===== config.mk =====
export PLATFORM = asap7
export DESIGN_NAME = div_seq
export DESIGN_NICKNAME = d
export VERILOG_FILES = /design/src/rtl/div_seq.sv
export SDC_FILE = /design/constraint.sdc
export NUM_CORES = 1
export LEC_CHECK = 0
export ABC_AREA = 1
export BUFFER_PORTS_ARGS = -buffer_cell BUFx4_ASAP7_75t_R
export CAP_MARGIN = 20
export CORE_MARGIN = 1
export CORE_UTILIZATION = 50
export CORNER = BC
export DETAILED_ROUTE_END_ITERATION = 10
export PLACE_DENSITY = 0.8
export SKIP_CTS_REPAIR_TIMING = 1
export SYNTH_ARGS = -nofsm -noshare
export SYNTH_HDL_FRONTEND = slang
export SYNTH_SLANG_ARGS = --single-unit

===== constraint.sdc =====
# times in ps, capacitances in fF
create_clock -name clk_i -period 760 [get_ports clk_i]
set_input_delay 76 -clock clk_i [delete_from_list [all_inputs] [get_ports clk_i]]
set_output_delay 76 -clock clk_i [all_outputs]
set_load 10 [all_outputs]

===== src/rtl/div_seq.sv =====
// rtl/div_seq.sv - sequential 32-bit radix-2 restoring divider (DIV/DIVU/REM/REMU)

package div_seq_pkg;

    typedef enum logic [6:0] {
        ALU_ADD  = 7'h00,
        ALU_SUB  = 7'h01,
        ALU_DIV  = 7'h20,
        ALU_DIVU = 7'h21,
        ALU_REM  = 7'h22,
        ALU_REMU = 7'h23
    } alu_opcode_e;

endpackage

module div_seq
    import div_seq_pkg::*;
#(
    parameter int DATA_W = 32
) (
    input  logic              clk_i,
    input  logic              rst_i,
    input  logic              in_valid_i,
    output logic              in_ready_o,
    input  logic [6:0]        op_i,
    input  logic [DATA_W-1:0] a_i,
    input  logic [DATA_W-1:0] b_i,
    input  logic              flush_i,
    output logic              out_valid_o,
    input  logic              out_ready_i,
    output logic [DATA_W-1:0] result_o,
    output logic              illegal_o,
    output logic              busy_o
);

    typedef enum logic [1:0] {
        IDLE = 2'd0,
        CALC = 2'd1,
        FIX  = 2'd2,
        DONE = 2'd3
    } state_e;

    localparam logic [DATA_W-1:0] ONE     = {{(DATA_W-1){1'b0}}, 1'b1};
    localparam logic [DATA_W-1:0] INT_MIN = {1'b1, {(DATA_W-1){1'b0}}};
    localparam logic [4:0]        LAST_IT = 5'd31;

    state_e            state_q;
    logic [4:0]        cnt_q;
    logic [DATA_W-1:0] dvd_q;
    logic [DATA_W-1:0] dvs_q;
    logic [DATA_W-1:0] rem_q;
    logic [DATA_W-1:0] quo_q;
    logic              q_neg_q;
    logic              r_neg_q;
    logic              rem_sel_q;
    logic              out_valid_q;
    logic [DATA_W-1:0] result_q;
    logic              illegal_q;

    // Request decode: legality, sign handling, magnitudes and the early-exit results
    logic              op_legal_d;
    logic              op_signed_d;
    logic              op_rem_d;
    logic              a_neg_d;
    logic              b_neg_d;
    logic [DATA_W-1:0] a_mag_d;
    logic [DATA_W-1:0] b_mag_d;
    logic              div_zero_d;
    logic              overflow_d;
    logic [DATA_W-1:0] special_res_d;

    always_comb begin
        op_legal_d    = (op_i == ALU_DIV)  || (op_i == ALU_DIVU) ||
                        (op_i == ALU_REM)  || (op_i == ALU_REMU);
        op_signed_d   = (op_i == ALU_DIV)  || (op_i == ALU_REM);
        op_rem_d      = (op_i == ALU_REM)  || (op_i == ALU_REMU);
        a_neg_d       = op_signed_d && a_i[DATA_W-1];
        b_neg_d       = op_signed_d && b_i[DATA_W-1];
        a_mag_d       = a_neg_d ? ((~a_i) + ONE) : a_i;
        b_mag_d       = b_neg_d ? ((~b_i) + ONE) : b_i;
        div_zero_d    = (b_i == '0);
        overflow_d    = op_signed_d && (a_i == INT_MIN) && (b_i == '1);
        special_res_d = '0;
        if (div_zero_d) begin
            special_res_d = op_rem_d ? a_i : '1;
        end else if (overflow_d) begin
            special_res_d = op_rem_d ? '0 : INT_MIN;
        end
    end

    // One restoring step: the borrow out of the 33-bit subtract decides the quotient bit.
    // The shifted remainder is always below twice the divisor, so bit 32 of the
    // difference is set exactly when the subtraction underflowed.
    logic [DATA_W:0]   rem_sh_d;
    logic [DATA_W:0]   diff_d;
    logic              rem_ge_d;
    logic [DATA_W-1:0] rem_nxt_d;

    always_comb begin
        rem_sh_d  = {rem_q, dvd_q[DATA_W-1]};
        diff_d    = rem_sh_d - {1'b0, dvs_q};
        rem_ge_d  = ~diff_d[DATA_W];
        rem_nxt_d = rem_ge_d ? diff_d[DATA_W-1:0] : rem_sh_d[DATA_W-1:0];
    end

    // Sign correction and quotient/remainder selection applied in FIX
    logic [DATA_W-1:0] fix_res_d;

    always_comb begin
        fix_res_d = '0;
        if (rem_sel_q) begin
            fix_res_d = r_neg_q ? ((~rem_q) + ONE) : rem_q;
        end else begin
            fix_res_d = q_neg_q ? ((~quo_q) + ONE) : quo_q;
        end
    end

    // Control FSM with datapath registers and registered result outputs
    always_ff @(posedge clk_i) begin
        if (rst_i) begin
            state_q     <= IDLE;
            cnt_q       <= '0;
            dvd_q       <= '0;
            dvs_q       <= '0;
            rem_q       <= '0;
            quo_q       <= '0;
            q_neg_q     <= 1'b0;
            r_neg_q     <= 1'b0;
            rem_sel_q   <= 1'b0;
            out_valid_q <= 1'b0;
            result_q    <= '0;
            illegal_q   <= 1'b0;
        end else if (flush_i) begin
            state_q     <= IDLE;
            out_valid_q <= 1'b0;
            result_q    <= '0;
            illegal_q   <= 1'b0;
        end else begin
            case (state_q)
                IDLE: begin
                    if (in_valid_i) begin
                        if (!op_legal_d) begin
                            state_q     <= DONE;
                            out_valid_q <= 1'b1;
                            result_q    <= '0;
                            illegal_q   <= 1'b1;
                        end else if (div_zero_d || overflow_d) begin
                            state_q     <= DONE;
                            out_valid_q <= 1'b1;
                            result_q    <= special_res_d;
                            illegal_q   <= 1'b0;
                        end else begin
                            state_q   <= CALC;
                            cnt_q     <= '0;
                            rem_q     <= '0;
                            quo_q     <= '0;
                            dvd_q     <= a_mag_d;
                            dvs_q     <= b_mag_d;
                            q_neg_q   <= a_neg_d ^ b_neg_d;
                            r_neg_q   <= a_neg_d;
                            rem_sel_q <= op_rem_d;
                        end
                    end
                end
                CALC: begin
                    rem_q <= rem_nxt_d;
                    quo_q <= {quo_q[DATA_W-2:0], rem_ge_d};
                    dvd_q <= {dvd_q[DATA_W-2:0], 1'b0};
                    cnt_q <= cnt_q + 5'd1;
                    if (cnt_q == LAST_IT) begin
                        state_q <= FIX;
                    end
                end
                FIX: begin
                    state_q     <= DONE;
                    out_valid_q <= 1'b1;
                    result_q    <= fix_res_d;
                    illegal_q   <= 1'b0;
                end
                DONE: begin
                    if (out_ready_i) begin
                        state_q     <= IDLE;
                        out_valid_q <= 1'b0;
                        result_q    <= '0;
                        illegal_q   <= 1'b0;
                    end
                end
                default: begin
                    state_q <= IDLE;
                end
            endcase
        end
    end

    assign in_ready_o  = (state_q == IDLE) && !flush_i;
    assign busy_o      = (state_q != IDLE);
    assign out_valid_o = out_valid_q;
    assign result_o    = result_q;
    assign illegal_o   = illegal_q;

endmodule

**Word-level counts from Yosys, hierarchy flattened**

Index checks and enable logic that the tools add are counted.

- Register bits: 172
- Latch bits: 0
- Bits in writable memories: 0
- Bits in read-only memories: 0
- Input port bits: 76
- Logic and storage cells: 107
- Memories: 0

- Add/sub/neg operators: 6
- Multiply operators: 0
- Divide/modulo/power cells: 0
- Magnitude comparators: 0
- Equality and inequality tests: 16
- Shift-type cells: 0
- Multiplexer cells: 43
- Bitwise logic cells: 8
- Reductions and logical operators: 22

Operator list:

| cell | count |
|---|---|
| $mux W32 | 20 |
| $pmux W32 S2 | 3 |
| $add A32 B1 Y32 const B | 4 |
| $not A32 Y32 | 4 |
| $pmux W32 S3 | 1 |
| $eq A32 B32 Y1 const B | 2 |
| $sub A33 B32 Y33 | 1 |
| $logic_not A32 Y1 | 1 |
| $eq A7 B6 Y1 const B | 4 |
| $mux W5 | 3 |
| $mux W2 | 5 |
| $ne A2 B2 Y1 const B | 5 |
| $pmux W5 S2 | 1 |
| $reduce_and A5 Y1 | 2 |
| $pmux W2 S4 | 1 |
| $mux W1 | 7 |
| $logic_or A1 B1 Y1 | 6 |
| $pmux W1 S3 | 2 |
| $add A5 B1 Y5 const B | 1 |
| $eq A5 B5 Y1 const B | 1 |
| $logic_and A1 B1 Y1 | 5 |
| $eq A2 B2 Y1 const B | 2 |
| $reduce_and A4 Y1 | 1 |
| $reduce_bool A2 Y1 | 2 |
| other kinds (9) | 11 |

**Logic depth before layout (Yosys ltp)**

Gate-level depths: netlist of run 1.

- Depth after elaboration: 10
- Depth in mapped cells: 16

**Least setup slack after synthesis of run 1**

Ideal clock, no wire load.

- Kind: input to register
- Start point: input op_i[5]
- End point: register cnt_q[0]
- Setup time: 15.1 ps
- Arrival time: 286.9 ps
- Setup slack: 458.0 ps
- Cell stages on the path: 15
- Path through: INVx1 NOR2x1 AND3x1 BUFx3 NAND2x1 NOR2x1 NAND2x1 INVx1 NAND2x1 NAND3x1 AOI21x1 NAND2x2 BUFx6f BUFx3 OA21x2

- Word-level cells in the longest chain between the ends: 7

Ends and longest elaborated chain:

| what | RTL line | RTL |
|---|---|---|
| start, declared | 25 | `input logic [6:0] op_i,` |
| $eq A7 B6 Y1, on equally long branches | 73, 75, 74 |  |
| $logic_or A1 B1 Y1 | 75 | `op_signed_d = (op_i == ALU_DIV) \|\| (op_i == ALU_REM);` |
| $logic_and A1 B1 Y1 (2 in a row) | 82 | `overflow_d = op_signed_d && (a_i == INT_MIN) && (b_i == '1);` |
| $logic_or A1 B1 Y1 | 147 | `end else if (div_zero_d \|\| overflow_d) begin` |
| $ne A2 B2 Y1 (no line) | - |  |
| $reduce_and A5 Y1 (no line) (*) | - |  |
| end signal, assigned | 169 | `cnt_q <= cnt_q + 5'd1;` |
| end, declared | 48 | `logic [4:0] cnt_q;` |

Every way passes the cells marked *; elsewhere a longest branch is shown, timed or not.
A chain may end at the register's enable or synchronous reset.

**Worst setup path after layout of run 1**

- Start point: register state_q[0]
- End point: register result_q[0] (netlist: result_o[0])

- Word-level cells in the longest chain between the ends: 3

Ends and longest elaborated chain:

| what | RTL line | RTL |
|---|---|---|
| start, declared | 47 | `state_e state_q;` |
| start signal, assigned | 121 | `state_q <= IDLE;` |
| start signal, assigned | 134 | `state_q <= IDLE;` |
| start signal, assigned | 143 | `state_q <= DONE;` |
| $eq A2 B2 Y1 or $logic_not A2 Y1 (tied branches) | 139 | `case (state_q)` |
| $ne A2 B2 Y1 (no line) (tied with other cells) | - |  |
| $reduce_and A4 Y1 (no line) | - |  |
| end signal, assigned | 150 | `result_q <= special_res_d;` |
| end signal, assigned | 177 | `result_q <= fix_res_d;` |
| end, declared | 57 | `logic [DATA_W-1:0] result_q;` |

Parallel ways exist; a longest one is shown, timed or not.

==> impl_metrics.py, run 1 <==
metrics = {
    "run_status": {
        "status": "finished clean",
    },
    "detailed_routing": {
        "wl_m2_um": 2084,
        "drc": 0,
        "m3_wirelength_um": 2695,
        "vias": 18680,
        "drt-total-wl_um": 5499,
        "drtIter0Drc": 242,
        "dr.pass1.iters": 4,
        "viasPerCell": 7.593,
        "ant_nets": 0,
        "route.m4.wl_um": 618,
        "routedWlPerCell_um": 2.235,
    },
    "floorplanning": {
        "die_area_sq_um": 587.8,
        "boundaryPins": 112,
        "rows": 82,
        "coreArea_sq_um": 491.4,
        "die_w_um": 24.25,
        "die_height_um": 24.25,
        "initial_core_util_pct": 50.35,
    },
    "synth": {
        "ys_seq_area_share_pct": 20.27,
        "syn-num-nets": 2334,
        "syn_area_per_cell_sq_um": 0.1096,
        "ys_warn_count": 1,
        "yosysUniqueCellTypes": 38,
        "netlist_area_sq_um": 247.4,
        "yosys_register_bits": 172,
        "netlist_instances": 2257,
    },
    "place": {
        "gp_congestion": 0.6500,
        "dp_cells": 2428,
        "place_hpwl_um": 4460,
        "pre_cts_slack_ps": 299.5,
        "portBuffers": 111,
        "dpl-instance-area_sq_um": 255.4,
    },
    "flow_run": {
        "maxCapViolCount": 0,
    },
    "setup_path": {
        "cp_data_required_time_ps": 808,
        "r2r_start": "state_q[0]$_SDFFE_PP0P_",
        "critPathKind": "reg -> reg",
        "path_delay_family": "buffers and inverters",
        "r2r_slack_ps": 345,
        "max_stage_delay_ps": 96,
        "crit_slowest_cell": "INVx1",
        "crit_buf_inv": 2,
        "start_kind": "flop",
        "crit_fanout": 20,
        "reg2regPathDepth": 8,
        "worstPathArrival_ps": 462,
        "rr_endpoint": "result_o[0]$_SDFFE_PP0P_",
        "path_cells": "INVx1 > NOR2x1 > INVx1 > AO21x1 > AO21x1 > NAND2x1 > NAND2x1 > AOI21x1",
        "end_kind": "flop",
    },
    "global_routing": {
        "grt_remaining_overflow": 0,
        "grt_max_degree": 46,
        "grt_pass1_vias": 16870,
        "grt.total_usage_pct": 11.35,
        "grt_pass1_wl_um": 8595,
    },
    "cts": {
        "numCtsBuffers": 17,
        "cts_max_level": 4,
        "worstSkewPairLatency_ps": 64,
        "cts_tree": "done",
        "clock_path_buffers": 2,
        "clock_sinks": 172,
        "clk_pin_slew_worst_paths_ps": 12,
        "cts_root_buffer": "BUFx8",
    },
    "sta": {
        "relSlewSlack_pct": 27.09,
        "setup_violations": 0,
        "finalMaxSlewViolations": 0,
        "period_share_pct": 54.55,
        "tightest_slew_ps": 233.3,
        "fin_crit_ps": 414.5,
        "fmax_ghz": 2.412,
        "skew_ps": 6.393,
        "fin_ws_ps": 345.5,
        "hold_viol": 0,
        "rsz0062_at_grt": "no",
        "timing.setup.tns_ps": 0,
    },
    "pwr": {
        "ir_drop_mv": 2.296,
        "power_density_mw_per_mm2": 4763,
        "p_seq_share_pct": 28.9,
        "intPower_uw": 810.5,
        "power.share.switching_pct": 35.57,
        "switchingPower_uw": 447.6,
        "pwr-share-comb_pct": 34.7,
        "clkPwrFrac_pct": 36.4,
        "p_leak_nw": 179.3,
    },
    "cells_and_area": {
        "finalNetCount": 2360,
        "syn2layout_area_growth_pct": 6.782,
        "antenna_cells": 0,
        "utilization_pct": 53.77,
        "drive_gt1_share_pct": 20.86,
        "n_fill_cell": 2431,
        "final_cell_count_no_fill": 2460,
        "postLayoutCellArea_sq_um": 264.2,
    },
    "min_path": {
        "hold_depth": 2,
        "worstHoldPathType": "in -> reg",
        "hold_end": "dvs_q[0]$_SDFFE_PP0P_",
        "worstHoldStart": "b_i[0]",
    },
}
## flip-flops by register name, indices dropped and copies added, names as in the netlist
name and cells:
dvd_q 32, dvs_q 32, quo_q 32, rem_q 32, result_o 32, cnt_q 5, state_q 2, illegal_o 1
out_valid_o 1, q_neg_q 1, r_neg_q 1, rem_sel_q 1
## layer usage
metal / GRT usage (%) / part of all wire (%) / up-vias
M3: 23.13 / 49 / 1175
M1: - / - / 7276
M5: 1.634 / 1.8 / 4
M7: 0 / 0.036 / -
M4: 3.525 / 11 / 134
M6: 0 / 0 / 2
M2: 26.76 / 38 / 10089
## how the worst max path moves through the flow
stage	start	to	slack [ps]	cells past startpoint
after floorplan	op_i[5]	cnt_q[0]$_SDFFE_PP0P_	458	15
after global placement	op_i[5]	dvs_q[30]$_SDFFE_PP0P_	306	14
after detailed placement	op_i[5]	dvs_q[30]$_SDFFE_PP0P_	300	14
after CTS	op_i[5]	dvs_q[27]$_SDFFE_PP0P_	356	14
after global routing	op_i[5]	dvs_q[27]$_SDFFE_PP0P_	333	14
final	state_q[0]$_SDFFE_PP0P_	result_o[0]$_SDFFE_PP0P_	345	8
## cell families (layout without fill, tap and decap cells)
logic type      after synthesis  count (layout)  share of synthesized area, %
buf+inv                     435             474                         9.405
simple gates                844             844                         31.84
fa+ha+maj                     8               8                        0.4537
xor+xnor                    118             118                         7.649
flops                       172             172                         20.27
compound gates              680             680                         30.38
## synth_stat cells
cell      number  area share, %
AND2x2        76            2.7
AND3x1        64            2.3
AND4x1        15           0.62
AO21x1       119            4.2
AO22x1         1          0.053
AO32x1         1          0.047
AOI211x1       2           0.14
AOI21x1      258             12
AOI22x1        4           0.24
BUFx2         87            2.6
BUFx3         17           0.60
BUFx4          2          0.082
BUFx4f         6           0.28
BUFx5          1          0.047
BUFx6f         3           0.18
DFFHQNx1     172             20
FAx1           1          0.082
INVx1        317            5.6
INVx2          2          0.047
MAJx2          7           0.37
NAND2x1      314             11
NAND2x2        1          0.059
NAND3x1       35            2.3
NAND3x2        2           0.24
NOR2x1       288             10
NOR2x2         5           0.29
NOR3x1        14           0.91
NOR3x2         1           0.12
OA211x2        1          0.047
OA21x2        84            3.5
OA22x2        10           0.59
OAI21x1      200            9.4
OR2x2         14           0.49
OR3x1          3           0.11
OR4x1         10           0.41
OR5x1          2          0.094
XNOR2x2       33            2.1
XOR2x2        85            5.5
## final cells by class
| cell class | count | area (sq um) | share of cell area (%) |
|---|---|---|---|
| timing repair buffer | 123 | 12.44 | 4.707 |
| multi-input combinational | 1650 | 174.1 | 65.88 |
| tap | 164 | 4.782 | 1.810 |
| clock inverter | 8 | 1.327 | 0.5022 |
| sequential | 172 | 50.16 | 18.98 |
| clock buffer | 24 | 7.436 | 2.814 |
| inverter | 319 | 14.01 | 5.303 |
## placed cells by master, fill, tap and decap left out, types with 15 or more instances in the layout
cell type	synthesis	final
INVx1	317	315
NAND2x1	314	314
NOR2x1	288	287
AOI21x1	258	258
OAI21x1	200	200
DFFHQNx1	172	172
AO21x1	119	119
BUFx4	2	111
XOR2x2	85	85
OA21x2	84	84
AND2x2	76	76
AND3x1	64	64
NAND3x1	35	35
XNOR2x2	33	33
BUFx16f	0	16
AND4x1	15	15
## power by group through the flow
stage	logic (mW)	clock network (mW)	registers, mW
global placement	0.430	0	0.374
detailed placement	0.434	0	0.374
finish	0.437	0.458	0.364
global route	0.454	0.470	0.364
floorplan	0.387	0	0.369
CTS	0.435	0.461	0.364
## per-stage QoR
stage                     total power [mW]  hold WS, ps
final                                1.258        36.36
after floorplan                     0.7556        35.13
after global routing                 1.288        35.17
after CTS                            1.259        32.79
after global placement              0.8042        36.62
after detailed placement            0.8082        37.54
Note: power is estimated with default switching activity, not from simulation.
==> run 2, diff against run 1 <==
--- a/config.mk
+++ b/config.mk
@@ -5,7 +5,7 @@
 export SDC_FILE = /design/constraint.sdc
 export NUM_CORES = 1
 export LEC_CHECK = 0
-export ABC_AREA = 1
+export ABC_AREA = 0
 export BUFFER_PORTS_ARGS = -buffer_cell BUFx4_ASAP7_75t_R
 export CAP_MARGIN = 20
 export CORE_MARGIN = 1
==> constraint.sdc (replaced) <==
# times in ps, capacitances in fF
create_clock -name clk_i -period 387 [get_ports clk_i]
set_input_delay 38.7 -clock clk_i [delete_from_list [all_inputs] [get_ports clk_i]]
set_output_delay 38.7 -clock clk_i [all_outputs]
set_load 10 [all_outputs]
==> run 2 against run 1 <==
  * Fmax increased by 14%
  * Largest power group is now sequential cells
  * Clock power increased by 53%
  * Routed wire length decreased by 17%
  * Power increased by 57%
  * Sequential share of layout area increased by 3.6 points
  * Register-to-register slack got worse by 320 ps
==> impl_metrics.py, run 2 <==
metrics = {
    "run_status": {
        "status": "finished clean",
    },
    "floorplanning": {
        "initial_core_util_pct": 50.94,
        "rows": 74,
        "die_height_um": 22.30,
        "coreArea_sq_um": 404.6,
        "die_w_um": 22.30,
        "boundaryPins": 112,
        "die_area_sq_um": 497.4,
    },
    "sta": {
        "tightest_slew_ps": 180.5,
        "hold_viol": 0,
        "fmax_ghz": 2.747,
        "relSlewSlack_pct": 43.60,
        "fin_ws_ps": 22.96,
        "fin_crit_ps": 364.0,
        "setup_violations": 0,
        "rsz0062_at_grt": "no",
        "period_share_pct": 94.07,
        "finalMaxSlewViolations": 0,
        "skew_ps": 11.63,
        "timing.setup.tns_ps": 0,
    },
    "synth": {
        "netlist_area_sq_um": 206.1,
        "synth-compound-area-share_pct": 28.71,
        "yosys.area_share.simple_pct": 23.15,
        "synth.most_common_cell": "DFFHQNx1",
        "synthTopCellsByCount": "172 x DFFHQNx1, 146 x NAND2x1, 141 x XNOR2x2, 114 x OA211x2, 112 x OA21x2",
        "synth_fa_ha_area_share_pct": 1.627,
        "synthArstFlopShare_pct": 0,
        "syn_area_per_cell_sq_um": 0.1248,
        "yosys_register_bits": 172,
        "yosysTopAreaCellShare_pct": 24.34,
        "ys_seq_area_share_pct": 24.34,
        "yosysUniqueCellTypes": 44,
        "yosys-top-cells-area": "DFFHQNx1 24%, XNOR2x2 11%, OA211x2 6.5%",
        "synth_xor_area_share_pct": 14.78,
        "syn-num-nets": 1728,
        "synth_top_flop_cell": "DFFHQNx1",
        "synth_top_cell_by_area": "DFFHQNx1",
        "synth_comb_area_leader": "compound AO/OA/AOI/OAI gates",
        "ys_warn_count": 1,
        "netlist_instances": 1651,
    },
    "detailed_routing": {
        "dr.pass1.iters": 4,
        "routedWlPerCell_um": 2.470,
        "drtIter0Drc": 372,
        "ant_nets": 0,
        "drt-total-wl_um": 4544,
        "viasPerCell": 8.351,
        "drc": 0,
        "vias": 15366,
    },
    "cells_and_area": {
        "syn2layout_area_growth_pct": 7.704,
        "utilization_pct": 54.86,
        "drive_gt1_share_pct": 44.98,
        "n_fill_cell": 1982,
        "finalNetCount": 1756,
        "postLayoutCellArea_sq_um": 222.0,
        "final_cell_mix": "172 x DFFHQNx1, 146 x NAND2x1, 141 x XNOR2x2",
        "antenna_cells": 0,
        "final_common_cell": "DFFHQNx1",
    },
    "min_path": {
        "hold_depth": 4,
        "hold_end": "q_neg_q$_SDFFE_PP0P_",
        "worstHoldPathType": "in -> reg",
        "worstHoldStart": "op_i[0]",
    },
    "setup_path": {
        "reg2regPathDepth": 13,
        "crit_slowest_cell": "AO32x1",
        "start_kind": "flop",
        "crit_fanout": 26,
        "worstPathArrival_ps": 420,
        "path_cells": "INVx1 > NAND2x1 > FAx1 > MAJx2 > OA211x2 > OR3x1 > AO21x1 > NAND2x1 > AO32x1 > BUFx6f > OA21x2 > XNOR2x2 > OAI22x1",
        "end_kind": "flop",
        "cp_common_cell": "NAND2x1",
        "rr_endpoint": "rem_q[9]$_SDFFE_PP0P_",
        "r2r_start": "dvs_q[0]$_SDFFE_PP0P_",
        "max_stage_delay_ps": 38,
        "cp_data_required_time_ps": 443,
        "r2r_slack_ps": 23,
        "critPathKind": "reg -> reg",
    },
    "pwr": {
        "power.share.switching_pct": 30.65,
        "intPower_mw": 1.372,
        "clkPwrFrac_pct": 35.4,
        "switchingPower_uw": 606.5,
        "p_seq_share_pct": 36.1,
        "p_leak_nw": 165.7,
        "power_density_mw_per_mm2": 8916,
        "ir_drop_mv": 4.387,
        "pwr-share-comb_pct": 28.4,
    },
    "global_routing": {
        "grt_max_degree": 75,
        "grt_pass1_vias": 13512,
        "grt_remaining_overflow": 0,
        "grt.total_usage_pct": 10.80,
        "grt_pass1_wl_um": 7051,
    },
    "cts": {
        "cts_tree": "done",
        "clk_pin_slew_worst_paths_ps": 16,
        "cts_root_buffer": "BUFx4",
        "clock_sinks": 172,
        "numCtsBuffers": 17,
        "clock_path_buffers": 2,
        "worstSkewPairLatency_ps": 72,
        "cts_max_level": 4,
    },
    "place": {
        "portBuffers": 111,
        "pre_cts_slack_ps": 27.12,
        "place_hpwl_um": 3468,
        "gp_congestion": 0.6329,
        "dpl-instance-area_sq_um": 214.5,
    },
    "flow_run": {
        "maxCapViolCount": 0,
    },
}
==> run 2: final cells by class <==
class / instances / area, sq um / area share, %
clock buffer: 21 / 4.913 / 2.213
clock inverter: 11 / 2.522 / 1.136
inverter: 110 / 4.811 / 2.167
multi-input combinational: 1236 / 140.7 / 63.39
sequential: 172 / 50.16 / 22.59
tap: 148 / 4.316 / 1.944
timing repair buffer: 142 / 14.55 / 6.555
==> run 2: logic make-up after synthesis <==
kind of cell,Yosys count
buffers and inverters,243
adder cells (fa/ha/maj),25
AO/OA/AOI/OAI,499
AND/OR/NAND/NOR,522
XOR/XNOR,190
flip-flops,172
==> run 2: layer usage <==
metal | part of all wire, % | track usage [%] | wire length (um)
M4 | 12 | 3.375 | 543
M2 | 38 | 26.13 | 1748
M7 | 0 | 0 | 0
M5 | 1.2 | 1.539 | 56
M6 | 0 | 0 | 0
M3 | 48 | 21.36 | 2196
==> run 2: worst max-delay path, delay by kind of cell, from the launching register on <==
kind | cells | cell delay [ps]
buffers and inverters | 2 | 37
and+or+nand+nor | 3 | 61
DFF | 1 | 37
adders and majority gates | 2 | 49
AOI/OAI and AO/OA | 5 | 120
xor gates and xnor gates | 1 | 26
==> run 2: power groups by stage <==
stage / clock (mW) / combinational [mW] / sequential (mW)
after floorplan: 0 / 0.474 / 0.729
after global placement: 0 / 0.553 / 0.737
after detailed placement: 0 / 0.558 / 0.737
after CTS: 0.700 / 0.559 / 0.715
after global routing: 0.721 / 0.581 / 0.715
final: 0.701 / 0.563 / 0.715
==> run 2: worst max-delay path by stage <==
stage,startpoint,end,slack (ps),depth (start not counted)
final,dvs_q[0]$_SDFFE_PP0P_,rem_q[9]$_SDFFE_PP0P_,23,13
after global routing,dvs_q[0]$_SDFFE_PP0P_,rem_q[25]$_SDFFE_PP0P_,20,13
after CTS,dvs_q[0]$_SDFFE_PP0P_,rem_q[22]$_SDFFE_PP0P_,36,13
after detailed placement,a_i[3],result_o[14]$_SDFFE_PP0P_,27,12
after global placement,a_i[3],result_o[10]$_SDFFE_PP0P_,30,12
after floorplan,rem_q[0]$_SDFFE_PP0P_,rem_q[28]$_SDFFE_PP0P_,58,13
==> run 2: through the flow <==
stage	power [mW]	hold slack, ps	instances
final	1.979	4.753	1840
after global routing	2.017	1.112	1840
after CTS	1.974	-4.906	1839
after detailed placement	1.295	37.36	1807
after global placement	1.290	36.42	1807
after floorplan	1.204	35.22	1651
==> run 3, diff against run 2 <==
==> constraint.sdc (replaced) <==
# times in ps, capacitances in fF
create_clock -name clk_i -period 410 [get_ports clk_i]
set_input_delay 41 -clock clk_i [delete_from_list [all_inputs] [get_ports clk_i]]
set_output_delay 41 -clock clk_i [all_outputs]
set_load 10 [all_outputs]
==> run 3 against run 2 <==
  * Fmax grew 2.2%
  * Via count fell by 0.42%
  * Routed wire length grew 0.68%
==> impl_metrics.py, run 3 (synthesized netlist as in run 2, its figures left out) <==
metrics = {
    "sta": {
        "hold_viol": 0,
        "relSlewSlack_pct": 42.60,
        "setup_violations": 0,
        "timing.setup.tns_ps": 0,
        "fin_crit_ps": 356.1,
        "period_share_pct": 86.85,
        "skew_ps": 5.826,
        "rsz0062_at_grt": "no",
        "finalMaxSlewViolations": 0,
        "whs_ps": 6.800,
        "fmax_ghz": 2.808,
        "tightest_slew_ps": 183.7,
    },
    "setup_path": {
        "cp_data_required_time_ps": 461,
        "end_kind": "flop",
        "r2r_start": "rem_q[19]$_SDFFE_PP0P_",
        "start_kind": "flop",
        "critPathKind": "reg -> reg",
        "path_cells": "INVx1 > AND2x2 > AO21x1 > AO21x1 > AO21x1 > AO221x1 > AOI211x1 > BUFx6f > OA21x2 > XNOR2x2 > OAI22x1",
        "crit_slowest_cell": "DFFHQNx1",
        "crit_fanout": 16,
        "cp_common_cell": "AO21x1",
        "worstPathArrival_ps": 408,
        "max_stage_delay_ps": 63,
        "critPathLaunch": "rem_q[19]$_SDFFE_PP0P_",
    },
    "floorplanning": {
        "die_w_um": 22.30,
        "boundaryPins": 112,
        "initial_core_util_pct": 50.94,
        "die_height_um": 22.30,
        "die_area_sq_um": 497.4,
        "rows": 74,
        "coreArea_sq_um": 404.6,
    },
    "global_routing": {
        "grt_max_degree": 68,
        "grt_pass1_wl_um": 7103,
        "grt_remaining_overflow": 0,
        "grt.total_usage_pct": 10.91,
        "grt_pass1_vias": 13610,
    },
    "detailed_routing": {
        "m3_wirelength_um": 2234,
        "drt-total-wl_um": 4575,
        "drc": 0,
        "ant_nets": 0,
        "drtIter0Drc": 399,
        "viasPerCell": 8.329,
        "wl_m2_um": 1760,
        "route.m4.wl_um": 530,
        "dr.pass1.iters": 6,
        "vias": 15301,
        "routedWlPerCell_um": 2.490,
        "top_layer": "M5",
    },
    "run_status": {
        "status": "finished clean",
    },
    "cells_and_area": {
        "n_fill_cell": 1930,
        "antenna_cells": 0,
        "final_common_cell": "DFFHQNx1",
        "final_cell_mix": "172 x DFFHQNx1, 146 x NAND2x1, 141 x XNOR2x2",
        "final_cell_count_no_fill": 1837,
        "syn2layout_area_growth_pct": 7.442,
        "drive_gt1_share_pct": 44.88,
        "finalNetCount": 1753,
    },
    "min_path": {
        "worstHoldStart": "op_i[0]",
        "worstHoldPathType": "in -> reg",
    },
    "cts": {
        "worstSkewPairLatency_ps": 68,
        "cts_max_level": 4,
        "clk_pin_slew_worst_paths_ps": 15,
        "clock_sinks": 172,
        "cts_root_buffer": "BUFx4",
        "numCtsBuffers": 17,
        "cts_tree": "done",
        "clock_path_buffers": 2,
    },
    "flow_run": {
        "maxCapViolCount": 0,
    },
    "place": {
        "gp_congestion": 0.6329,
        "dp_cells": 1804,
        "place_hpwl_um": 3510,
        "portBuffers": 111,
    },
    "pwr": {
        "p_leak_nw": 165.3,
        "ir_drop_mv": 4.772,
        "p_total_mw": 1.883,
        "power_density_mw_per_mm2": 8501,
    },
}
[run 3: changes by cell type in the layout (fill, tap and decap cells not counted)]
cell	change
BUFx4f	+1
CKINVDCx6p67	-2
BUFx6f	-1
BUFx3	-2
INVx5	+2
BUFx24	+1
INVx3	+1
INVx6	-3
[run 3: critical path, delay by kind of cell (launching register included)]
kind                      cells  cell delay (ps)
and+or+nand+nor               1               26
buffers and inverters         2               60
xor gates and xnor gates      1               25
DFF                           1               63
AOI/OAI and AO/OA             7              158
[run 3: power breakdown]
| group | switching (mW) | total [mW] | internal [mW] |
|---|---|---|---|
| sequential | 0.0184 | 0.675 | 0.656 |
| combinational | 0.261 | 0.529 | 0.268 |
| clock | 0.279 | 0.679 | 0.400 |
| total | 0.558 | 1.88 | 1.32 |
[run 3: through the flow]
| stage | utilization, % | worst slack [ps] | area (sq um) |
|---|---|---|---|
| 3_3_place_gp | 52.93 | 49.54 | 214.2 |
| 3_5_place_dp | 52.93 | 46.62 | 214.2 |
| 5_1_grt | 54.73 | 47.37 | 221.4 |
| 4_1_cts | 54.71 | 57.55 | 221.4 |
| 6_report | 54.73 | 53.91 | 221.4 |
| 2_1_floorplan | - | 81.36 | 206.1 |
[run 3: worst paths after layout]
kind,endpoint,slack (ps),depth (start not counted)
setup / recovery,rem_q[8]$_SDFFE_PP0P_,54,11
hold / removal,q_neg_q$_SDFFE_PP0P_,7,4
setup reg to reg,rem_q[8]$_SDFFE_PP0P_,54,11
hold reg to reg,out_valid_o$_SDFFE_PP0P_,37,1
[run 3: cell type report]
class                           instances  area, sq um  share of cell area [%]
Clock buffer                           23        5.468                   2.469
Sequential cell                       172        50.16                   22.65
Tap cell                              148        4.316                   1.949
Inverter                              110        4.811                   2.173
Clock inverter                          9        1.750                  0.7901
Timing Repair Buffer                  139        14.23                   6.426
Multi-Input combinational cell       1236        140.7                   63.54
[run 3: metal layers]
metal / global-route usage (%) / vias to the layer above
M1: - / 5876
M2: 26.75 / 8382
M3: 21.70 / 998
M4: 2.873 / 45
M5: 1.515 / 0
M6: 0 / 0
M7: 0 / -
